==> src/rtl/uart_rx_fifo_byte_fifo.sv <==
// Byte FIFO with an inline register array, wrapping pointers and an occupancy count.
// A push into a full FIFO is accepted only when a pop frees the head slot in the same cycle.
module byte_fifo #(
    parameter int DEPTH    = 16,
    parameter int PTR_BITS = 4
) (
    input  logic                clk,
    input  logic                reset,
    input  logic                push,
    input  logic [7:0]          push_data,
    input  logic                pop,
    output logic [7:0]          rd_data,
    output logic [PTR_BITS:0]   count,
    output logic                empty,
    output logic                full
);

    localparam logic [PTR_BITS:0] DEPTH_CNT = DEPTH[PTR_BITS:0];

    logic [7:0]          mem [DEPTH];
    logic [PTR_BITS-1:0] rd_ptr;
    logic [PTR_BITS-1:0] wr_ptr;
    logic                pop_ok;
    logic                push_ok;

    assign empty   = (count == '0);
    assign full    = (count == DEPTH_CNT);
    assign pop_ok  = pop && !empty;
    assign push_ok = push && (!full || pop_ok);
    assign rd_data = mem[rd_ptr];

    // Storage is deliberately left out of reset.
    always_ff @(posedge clk) begin
        if (push_ok) begin
            mem[wr_ptr] <= push_data;
        end
    end

    always_ff @(posedge clk) begin
        if (reset) begin
            rd_ptr <= '0;
            wr_ptr <= '0;
            count  <= '0;
        end else begin
            if (push_ok) begin
                wr_ptr <= wr_ptr + 1'b1;
            end
            if (pop_ok) begin
                rd_ptr <= rd_ptr + 1'b1;
            end
            case ({push_ok, pop_ok})
                2'b10:   count <= count + 1'b1;
                2'b01:   count <= count - 1'b1;
                default: count <= count;
            endcase
        end
    end

endmodule

==> src/rtl/uart_rx_fifo.sv <==
// Drains the uart rx holding register into a byte FIFO via the rx_ready/rx_ready_clear
// handshake; tracks a sticky overflow flag for bytes dropped while full.
module uart_rx_fifo #(
    parameter int DEPTH    = 16,
    parameter int PTR_BITS = 4
) (
    input  logic                raw_clk,
    input  logic                reset,
    input  logic [7:0]          uart_rx_data,
    input  logic                uart_rx_ready,
    output logic                uart_rx_ready_clear,
    input  logic                pop,
    output logic [7:0]          rd_data,
    output logic [PTR_BITS:0]   count,
    output logic                empty,
    output logic                full,
    output logic                overflow,
    input  logic                overflow_clear
);

    typedef enum logic [1:0] {
        IDLE = 2'd0,
        ACK  = 2'd1,
        WAIT = 2'd2
    } state_t;

    state_t state_q;
    state_t state_d;
    logic   capture;
    logic   drop;

    always_ff @(posedge raw_clk) begin
        if (reset) begin
            state_q <= IDLE;
        end else begin
            state_q <= state_d;
        end
    end

    // WAIT holds off a second capture until the uart has dropped rx_ready.
    always_comb begin
        state_d = state_q;
        capture = 1'b0;
        case (state_q)
            IDLE: begin
                if (uart_rx_ready) begin
                    capture = 1'b1;
                    state_d = ACK;
                end
            end
            ACK:     state_d = WAIT;
            WAIT:    state_d = uart_rx_ready ? WAIT : IDLE;
            default: state_d = IDLE;
        endcase
    end

    assign uart_rx_ready_clear = (state_q == ACK);

    // A pop in the capture cycle frees a slot, so only full-without-pop drops.
    assign drop = capture && full && !pop;

    always_ff @(posedge raw_clk) begin
        if (reset) begin
            overflow <= 1'b0;
        end else if (drop) begin
            overflow <= 1'b1;
        end else if (overflow_clear) begin
            overflow <= 1'b0;
        end
    end

    byte_fifo #(
        .DEPTH    (DEPTH),
        .PTR_BITS (PTR_BITS)
    ) u_fifo (
        .clk       (raw_clk),
        .reset     (reset),
        .push      (capture),
        .push_data (uart_rx_data),
        .pop       (pop),
        .rd_data   (rd_data),
        .count     (count),
        .empty     (empty),
        .full      (full)
    );

endmodule

==> config.mk <==
export PLATFORM = asap7
export DESIGN_NAME = uart_rx_fifo
export DESIGN_NICKNAME = d
export VERILOG_FILES = /design/src/rtl/uart_rx_fifo_byte_fifo.sv /design/src/rtl/uart_rx_fifo.sv
export SDC_FILE = /design/constraint.sdc
export NUM_CORES = 1
export LEC_CHECK = 0
export ABC_AREA = 1
export BUFFER_PORTS_ARGS = -buffer_cell BUFx4_ASAP7_75t_R
export CORE_MARGIN = 2
export CORE_UTILIZATION = 35
export CORNER = BC
export DETAILED_ROUTE_END_ITERATION = 16
export SYNTH_ARGS = -nofsm -noshare
export SYNTH_HDL_FRONTEND = slang
export SYNTH_HIERARCHICAL = 1
export SYNTH_MINIMUM_KEEP_SIZE = 0
export SYNTH_SLANG_ARGS = --single-unit
==> constraint.sdc <==
# times in ps, capacitances in fF
create_clock -name raw_clk -period 350 [get_ports raw_clk]
set_input_delay 70 -clock raw_clk [delete_from_list [all_inputs] [get_ports raw_clk]]
set_output_delay 70 -clock raw_clk [all_outputs]
set_load 2 [all_outputs]
Word level (Yosys, flattened, before mapping)
Memory sizes are Yosys's and may differ from the RTL's. A register that Yosys moved wholly into a read port is not among the register bits. Index checks and enable logic that the tools add are counted.

Bits of input ports: 13. Logic and storage cells: 40. Bits in registers: 16. Memories: 1. RAM bits: 128. Output and inout bits: 17.

Memories: u_fifo.mem (depth 16, width 8, read ports 1, clocked after memory_dff 1, wr ports 1, line uart_rx_fifo_byte_fifo.sv:20) `logic [7:0] mem [DEPTH];`.

Muxes and demuxes: 12. $add $sub $neg: 4. Equality and inequality tests: 6. Reductions and logical operators: 12.

Operator list (number): case mux 5 bit (2 select lines) (1); adder 4 x 1 -> 4 bit, second input constant (2); two-way mux 4 bit (2); two-way mux 1 bit (6); case mux 2 bit (3 select lines) (1); adder 5 x 1 -> 5 bit, second input constant (1); equality test 5 bit, second input constant (1); logical NOT 5 bit (1); subtractor 5 x 1 -> 5 bit, second input constant (1); equality test 2 x 1 -> 1 bit, second input constant (2); equality test 2 bit, second input constant (2); logical AND 1 bit (4); two-way mux 2 bit (2); nonzero test 2 bit (2); logical NOT 1 bit (3); logical NOT 2 bit (1); != test 2 bit, second input constant (1); logical OR 1 bit (1).

Depth between registers and ports, before layout
Gate-level depths: netlist (run 1).

Depth after elaboration: 7. Mapped depth: 13. Gate-level depth less buffers: 13.

Cells and area by module
The synthesis (run 1) kept the hierarchy.

By module, submodules not included: byte_fifo (area each 101.185 sq um, instances 1, sequential area each 42.282 sq um, cells an instance 757); uart_rx_fifo (area each 2.304 sq um, instances 1, sequential area each 0.875 sq um, cells an instance 19).

Worst setup path after synthesis (run 1)
Ideal clock, no wire load.

Path kind: reg-to-reg. Start: reg u_fifo.count[3]. End: reg u_fifo.count[3]. Required time: 334.7 ps. Path slack: 80.2 ps. Buffers on the path: 0. Period minus slack after synthesis: 269.8 ps. Arrival time: 254.4 ps. Library setup time: 15.3 ps. Stages on the path, launching flop included: 14. Cell sequence: DFFHQNx1 > NAND2x2 > NOR2x2 > AOI21x1 > NAND2x1 > INVx1 > FAx1 > INVx1 > FAx1 > INVx1 > AOI21x1 > OAI21x1 > NAND2x1 > NOR2x1.

Longest elaborated chain between the ends: 7. Elaborated cells between the ends (all ways): 13. Classes of those cells: add/sub: 2; eq/ne: 3; mux: 1; reduce/logical: 7.

RTL lines: from (decl) (line uart_rx_fifo_byte_fifo.sv:13) `output logic [PTR_BITS:0] count,`; from (signal assigned) (line uart_rx_fifo_byte_fifo.sv:52) `2'b10: count <= count + 1'b1;`; from (signal assigned) (line uart_rx_fifo_byte_fifo.sv:53) `2'b01: count <= count - 1'b1;`; from (signal assigned) (line uart_rx_fifo_byte_fifo.sv:54) `default: count <= count;`; logical NOT 5 bit (line uart_rx_fifo_byte_fifo.sv:26) `assign empty = (count == '0);`; logical NOT 1 bit (line uart_rx_fifo_byte_fifo.sv:28) `assign pop_ok = pop && !empty;`; logical AND 1 bit (line uart_rx_fifo_byte_fifo.sv:28); logical OR 1 bit (line uart_rx_fifo_byte_fifo.sv:29) `assign push_ok = push && (!full || pop_ok);`; logical AND 1 bit (line uart_rx_fifo_byte_fifo.sv:29); equality test 2 x 1 -> 1 bit / equality test 2 bit (equally long branches) (line uart_rx_fifo_byte_fifo.sv:51) `case ({push_ok, pop_ok})`; case mux 5 bit (2 select lines) / nonzero test 2 bit (equally long branches).

Parallel ways exist; a longest one is shown, timed or not. A chain may end at the register's enable or synchronous reset.

==> results of run 1 <==
area by class of cell:
class	instances	area, um2	share of cell area
clock buffers	21	4.593	0.04097
clock inverters	11	1.837	0.01639
inverters	32	1.502	0.01340
multi-input cells	543	53.60	0.4781
flip-flops and latches	148	43.16	0.3850
well taps	126	3.674	0.03277
repair buffers	37	3.747	0.03342
per-layer routing:
layer  GRT usage  up-vias  share of wire
M6             0        0              0
M4       0.01683       25          0.060
M1             -     2587              -
M2        0.1332     3579           0.46
M7             0        -              0
M5       0.01404        0          0.017
M3        0.1023      220           0.46
stage by stage:
step	power (mW)	hold WS, ps
2_1_floorplan	1.616	41.90
3_3_place_gp	1.763	43.70
3_5_place_dp	1.764	43.26
4_1_cts	2.450	20.52
5_1_grt	2.511	19.08
6_report	2.432	22.40
cells by family (layout without fill, tap and decap cells):
logic type	Yosys count	in the layout	share of synthesized area
AOI/OAI and AO/OA	309	309	0.2899
buffers and inverters	85	101	0.06509
DFF	148	148	0.4170
and+or+nand+nor	231	231	0.2225
xor gates and xnor gates	1	1	0.001550
adders and majority gates	2	2	0.003945
path summary, 6_finish.rpt:
| check | depth (start not counted) | slack [ps] | endpoint |
|---|---|---|---|
| worst max-delay path | 8 | 6 | rd_data[6] |
| worst min-delay path | 2 | 22 | state_q[1] |
| worst max register to register | 13 | 67 | u_fifo/count[3] |
| worst min register to register | 2 | 44 | overflow |
sequential cells by signal, indices dropped and copies added, names as in the netlist, named ones only:
signal,flops
u_fifo/mem,128
u_fifo/count,5
u_fifo/rd_ptr,4
u_fifo/wr_ptr,4
state_q,2
overflow,1
critical path, stage by stage, from the launching register on:
cell and delay, ps:
DFFHQNx1 41, BUFx5 39, AO21x1 27, AO21x1 17
NAND2x1 11, NAND2x1 6, AO21x1 17, NAND2x1 11
BUFx4 21
layout by cell type (no fill, tap or decap), drive strengths merged:
cell,instances
NAND2,171
DFFHQN,148
AO21,144
OA21,128
BUF,58
INV,40
AOI21,19
NOR2,19
OAI21,17
NAND3,14
AND2,13
AND3,9
CKINVDC,3
NOR3,3
FA,2
OR3,2
OAI22,1
XOR2,1
what timing repair did:
| action | in CTS | in global routing |
|---|---|---|
| endpoints found under the setup margin | 1 | 5 |
| resized for setup | 2 | 2 |
| setup buffers | 0 | 0 |
| hold buffers | 0 | 0 |
where the power goes:
part	internal, mW	total, mW	leakage (nW)	switching [mW]
clock	0.398	0.697	5.44	0.299
sequential	0.795	0.865	19.7	0.0702
combinational	0.426	0.870	50.1	0.444
total	1.62	2.43	75.3	0.813
==> flow_summary_export.csv, run 1 <==
group,metric,value,unit
outcome,status,"complete, no violations",
synthesis,syn_inst,776,
synthesis,yosys_warnings,33,
synthesis,yosysMostFrequentCell,"NAND2x1",
synthesis,yosysTopAreaCell,"DFFHQNx1",
drt,drc,0,
power,powerDensity,21700,nW/um2
die,core,291.2,um2
drt,routed-wl-m3,934,um
drt,vias,6411,
synthesis,synth_common_cells,"NAND2x1 (163), DFFHQNx1 (148), AO21x1 (144)",
worst_hold_path,hold_class,"in2reg",
synthesis,seq_area_frac_synth,0.4170,
setup_path,start_kind,"flop",
job,cap_violations,0,
setup_path,critPathMaxFanout,60,
drt,wl_m2,936,um
place,placed_cell_area,105.6,um2
worst_hold_path,min_from,"reset",
grt,grtUsageTotal,0.05467,
cts,clockBufferDepth,2,
drt,routed_wl,2029,um
drt,dr.pass1.iters,4,
cells_and_area,fin_nets,794,
cells_and_area,final_cell_area,112.1,um2
drt,dr.first_iter.drc_count,95,
power,p_leak,75.26,nW
cells_and_area,fin_util,0.3850,
drt,wl_m4,122,um
grt,overflow,0,
setup_path,crit_type,"reg2out",
sta,finalSetupViolCount,0,
sta,grt_setup_unrepaired,"no",
sta,fin_crit,344.0,ps
grt,grt_max_degree,61,
synthesis,synthFlopType,"DFFHQNx1",
sta,finalHoldViolCount,0,
drt,vias_per_cell,6.984,
synthesis,yosysUniqueCellTypes,27,
sta,slew_violations,0,
setup_path,cp_data_arrival_time,274,ps
power,irDropWorstVdd,0.005110,V
place,post-place-ws,44.45,ps
place,hpwlAfterDp,1231,um
setup_path,cp.required,280,ps
sta,fin_crit_sh,0.9830,
synthesis,synth_area_leaders,"DFFHQNx1 (42%), NAND2x1 (14%), OA21x2 (13%)",
synthesis,ys_seq_elements,148,
cts,htree_levels,4,
cts,cts_tree,"built",
grt,grt_pass1_vias,5855,
synthesis,syn-cell-area,103.5,um2
cts,clk_pin_slew,13,ps
cells_and_area,area_delta_synth_final,8.326,%
sta,setup_ws,5.952,ps
drt,ant_nets,0,
sta,finalClockSkew,4.204,ps
die,die-area,449.2,um2
synthesis,syn-num-nets,791,
die,die_h,21.20,um
cts,cts_buffers,17,
synthesis,async_flop_share,0,
synthesis,synth_top_area_frac,0.4170,
die,initial_utilization,0.3554,
setup_path,timing.rr.start,"u_fifo/count[3]",
place,place_congestion,0.5255,
synthesis,syn_avg_cell_area,0.1334,um2
place,port_buffers,29,
setup_path,end_kind,"primary output",
place,dp.cells,886,
cts,clk_latency,64,ps
sta,worst_slew_pin_slew,127.4,ps
die,fp.dieW,21.20,um
cells_and_area,instances_no_fill,918,
sta,fin_setup_tns,0,ps
sta,slew-limit-headroom,0.6018,
drt,routedWlPerCell,2.210,um
cells_and_area,diodes,0,
sta,fmax,2907,MHz
die,num_rows,63,
grt,grt_pass1_wl,3121,um
cts,cts_root_buffer,"BUFx4",
die,io_pins,30,
cells_and_area,fillCellCount,1415,
cells_and_area,layout-drive-gt1-share,0.2942,
cts,clock_sinks,148,
(Power assumes the default switching activity.)
==> inputs of run 2 (changes only) <==
- clock period: 350 -> 450 ps (I/O delays scaled with it)
==> flow_summary_export.csv, run 2 (synthesis results as in run 1) <==
group,metric,value,unit
cts,clock_sinks,148,
grt,grtUsageTotal,0.05492,
setup_path,crit_type,"reg2out",
setup_path,cp_data_arrival_time,294,ps
setup_path,critPathMaxFanout,60,
die,io_pins,30,
die,fp.dieW,21.20,um
worst_hold_path,hold_class,"in2reg",
place,post-place-ws,117.3,ps
sta,setup_ws,66.02,ps
setup_path,cp.required,360,ps
cts,cts_buffers,17,
setup_path,path_cells,"INVx1, BUFx3, AO21x1, AO21x1, AND2x2, NOR2x1, OAI21x1, NAND2x1, BUFx4",
drt,ant_nets,0,
drt,routedWlPerCell,2.229,um
outcome,status,"complete, no violations",
sta,finalClockSkew,4.448,ps
cells_and_area,area_delta_synth_final,6.889,%
cts,cts_resized,0,
cts,clk_latency,63,ps
sta,grt_setup_unrepaired,"no",
setup_path,start_kind,"flop",
sta,fmax,2604,MHz
die,core,291.2,um2
place,port_buffers,29,
cts,cts_root_buffer,"BUFx4",
sta,slew_violations,0,
die,initial_utilization,0.3554,
cells_and_area,top_regs,"u_fifo/mem x128, u_fifo/count x5",
sta,hold_ws,44.24,ps
cts,htree_levels,4,
cts,hold_buffers,0,
drt,dr.first_iter.drc_count,129,
place,hpwlAfterDp,1224,um
cells_and_area,largest_reg_flops,128,
power,p_leak,74.27,nW
die,die-area,449.2,um2
power,powerDensity,16710,nW/um2
sta,fin_setup_tns,0,ps
drt,dr.pass1.iters,3,
sta,finalSetupViolCount,0,
setup_path,max_stage_delay,39,ps
sta,fin_crit,384.0,ps
drt,vias,6502,
drt,routed_wl,2035,um
sta,worst_slew_pin_slew,138.7,ps
cells_and_area,layout-drive-gt1-share,0.2884,
setup_path,crit_path_top_delay_cell,"BUFx3",
cells_and_area,fin_nets,792,
place,placed_cell_area,105.4,um2
grt,grt_pass1_wl,3148,um
cells_and_area,mostFrequentLayoutCells,"NAND2x1 (163), DFFHQNx1 (148), AO21x1 (144)",
power,irDropWorstVdd,0.004116,V
sta,slew-limit-headroom,0.5665,
cts,clk_pin_slew,12,ps
cells_and_area,final_common_cell,"NAND2x1",
setup_path,path_common_cell,"AO21x1",
place,place_congestion,0.5321,
cells_and_area,final_cell_area,110.6,um2
sta,finalHoldViolCount,0,
die,num_rows,63,
job,cap_violations,0,
die,die_h,21.20,um
sta,fin_crit_sh,0.8533,
setup_path,end_kind,"primary output",
grt,grt_max_degree,61,
grt,grt_pass1_vias,5944,
cts,clockBufferDepth,2,
drt,vias_per_cell,7.122,
cts,cts_setup_buffers,0,
cells_and_area,fin_util,0.3799,
grt,overflow,0,
cts,cts_tree,"built",
drt,drc,0,
cells_and_area,largest_register,"u_fifo/mem",
cells_and_area,diodes,0,
[run 2: cell types whose count changed in the layout (fill, tap and decap cells not counted), sizes merged]
| cell | before | now |
|---|---|---|
| CKINVDC | 3 | 0 |
| BUF | 58 | 63 |
| INV | 40 | 33 |
[run 2: final timing paths]
kind                                      start               to  cells after the start  slack, ps
worst min register to register         overflow         overflow                      2         45
worst min-delay path                      reset       state_q[1]                      2         44
worst max register to register  u_fifo/count[3]  u_fifo/count[3]                     13        166
worst max-delay path                       flop       rd_data[6]                      9         66
[run 2: layout make-up]
cell class	instances	area, um2
Fill cell	1386	180.6
Multi-Input combinational cell	543	53.60
Sequential cell	148	43.16
Clock buffer	28	5.147
Tap cell	126	3.674
Timing Repair Buffer	35	3.485
Inverter	32	1.487
Clock inverter	1	0.07290
[run 2: routing by layer]
layer	routed length, um	vias up	part of all wire	track usage
M1	-	2581	-	-
M4	121	30	0.059	0.01725
M3	950	244	0.47	0.1049
M2	933	3647	0.46	0.1326
M6	0	0	0	0
M5	29	0	0.014	0.01227
M7	0	-	0	0
[run 2: power by group]
part           total (mW)  switching (mW)  leakage (nW)  internal (mW)
Sequential          0.675          0.0553          19.7          0.619
Combinational       0.674           0.346          49.8          0.328
Clock               0.499           0.187          4.83          0.312
[run 2: worst max-delay path: cells and delay by family, from the launching register on]
family / cells / cell delay (ps)
AOI/OAI and AO/OA: 3 / 60
DFF: 1 / 39
buffers and inverters: 3 / 67
and+or+nand+nor: 3 / 41
[run 2: per-stage QoR]
step           std cells  total power, mW
2_1_floorplan        776            1.257
3_3_place_gp         884            1.370
3_5_place_dp         884            1.370
4_1_cts              913            1.860
5_1_grt              913            1.905
6_report             913            1.848
==> inputs of run 3 (changes only) <==
--- a/config.mk
+++ b/config.mk
@@ -13,2 +13,3 @@
 export DETAILED_ROUTE_END_ITERATION = 16
+export RECOVER_POWER = 100
 export SYNTH_ARGS = -nofsm -noshare
--- a/constraint.sdc
+++ b/constraint.sdc
@@ -4,2 +4,2 @@
 set_output_delay 90 -clock raw_clk [all_outputs]
-set_load 2 [all_outputs]
+set_load 5 [all_outputs]
==> flow_summary_export.csv, run 3 (synthesis results as in run 1) <==
group,metric,value,unit
cts,hold_buffers,0,
power,pwr-share-seq,0.343,
sta,worst_slew_pin_slew,202.1,ps
die,fp.dieW,21.20,um
cts,clk_pin_slew,13,ps
cts,clk_latency,63,ps
drt,dr.pass1.iters,4,
grt,overflow,0,
drt,drc,0,
cts,cts_buffers,17,
sta,finalSetupViolCount,0,
setup_path,critPathMaxFanout,60,
cells_and_area,final_cell_area,111.0,um2
grt,grt_pass1_wl,3165,um
power,p_sw_frac,0.3358,
cells_and_area,layout-drive-gt1-share,0.2756,
drt,routedWlPerCell,2.214,um
cts,clock_sinks,148,
setup_path,crit_type,"reg2out",
die,initial_utilization,0.3554,
cts,clockBufferDepth,2,
cells_and_area,top_regs,"u_fifo/mem x128, u_fifo/count x5",
power,p_int,1.302,mW
cts,cts_tree,"built",
sta,fin_setup_tns,0,ps
place,hpwlAfterDp,1240,um
setup_path,end_kind,"primary output",
grt,grt_pass1_vias,6021,
sta,hold_ws,43.24,ps
sta,finalClockSkew,3.977,ps
worst_hold_path,hold_class,"in2reg",
sta,finalHoldViolCount,0,
cells_and_area,area_delta_synth_final,7.213,%
die,die-area,449.2,um2
setup_path,start_kind,"flop",
power,powerDensity,17670,nW/um2
setup_path,cp_data_arrival_time,320,ps
outcome,status,"complete, no violations",
die,core,291.2,um2
place,port_buffers,29,
die,io_pins,30,
job,cap_violations,0,
sta,grt_setup_unrepaired,"no",
cells_and_area,instances_no_fill,917,
drt,ant_nets,0,
sta,fin_crit_sh,0.9109,
drt,routed_wl,2030,um
sta,slew_violations,0,
drt,vias,6521,
cells_and_area,largest_reg_flops,128,
drt,vias_per_cell,7.111,
power,p_leak,74.40,nW
cells_and_area,mostFrequentLayoutCells,"NAND2x1 (168), DFFHQNx1 (148), AO21x1 (144)",
cts,cts_resized,0,
grt,grtUsageTotal,0.05507,
power,pwr-share-comb,0.364,
cells_and_area,diodes,0,
cts,cts_setup_buffers,0,
sta,fin_crit,409.9,ps
grt,grt_max_degree,61,
cells_and_area,largest_register,"u_fifo/mem",
die,die_h,21.20,um
setup_path,cp.required,360,ps
power,p_clk_frac,0.293,
cts,htree_levels,4,
sta,slew-limit-headroom,0.3685,
place,dp.cells,885,
cells_and_area,final_common_cell,"NAND2x1",
place,place_congestion,0.5289,
cells_and_area,fin_nets,793,
place,placed_cell_area,105.5,um2
power,p_switching,0.6582,mW
worst_hold_path,worstHoldPathCells,2,
sta,fmax,2440,MHz
die,num_rows,63,
cts,cts_root_buffer,"BUFx4",
drt,dr.first_iter.drc_count,88,
power,irDropWorstVdd,0.003778,V
setup_path,ff2ff_path_depth,7,
==> run 3: path summary, 6_finish.rpt <==
kind         slack (ps)            start          endpoint
max                  40             flop        rd_data[7]
min reg2reg          44         overflow          overflow
max reg2reg         154  u_fifo/count[3]  u_fifo/mem[8][0]
min                  43            reset        state_q[1]
==> run 3: area by class of cell <==
| class | instances | area [um2] |
|---|---|---|
| Fill cell | 1415 | 180.2 |
| Multi-Input combinational cell | 543 | 52.40 |
| Sequential cell | 148 | 43.16 |
| Clock buffer | 24 | 5.380 |
| Tap cell | 126 | 3.674 |
| Timing Repair Buffer | 36 | 3.601 |
| Inverter | 32 | 1.487 |
| Clock inverter | 8 | 1.254 |
==> run 3: power by group through the flow <==
stage	combinational (mW)	sequential (mW)	clock, mW
global placement	0.723	0.692	0
global route	0.748	0.676	0.597
floorplan	0.616	0.681	0
finish	0.713	0.672	0.575
detailed placement	0.724	0.691	0
CTS	0.725	0.674	0.580
==> run 3: per-layer routing <==
layer	up-vias	global-route usage	wire [um]
M7	-	0	0
M6	0	0	0
M5	0	0.01351	33
M4	30	0.01819	131
M3	213	0.1053	968
M2	3687	0.1310	896
M1	2591	-	-
==> run 3: per-stage QoR <==
| stage | power [mW] | utilization | setup slack (ps) |
|---|---|---|---|
| 6_report | 1.960 | 0.3811 | 40.12 |
| 5_1_grt | 2.021 | 0.3811 | 35.67 |
| 4_1_cts | 1.979 | 0.3853 | 55.41 |
| 3_5_place_dp | 1.414 | 0.3625 | 117.5 |
| 3_3_place_gp | 1.414 | 0.3625 | 118.3 |
| 2_1_floorplan | 1.297 | - | 159.7 |
==> run 3: worst max-delay path: stages, from the launching register on <==
cell and delay (ps):
DFFHQNx1 37, BUFx2 61, AO21x1 35, AO21x1 16
AND2x2 16, NOR2x1 8, OAI21x1 10, NAND2x1 15
BUFx4 23
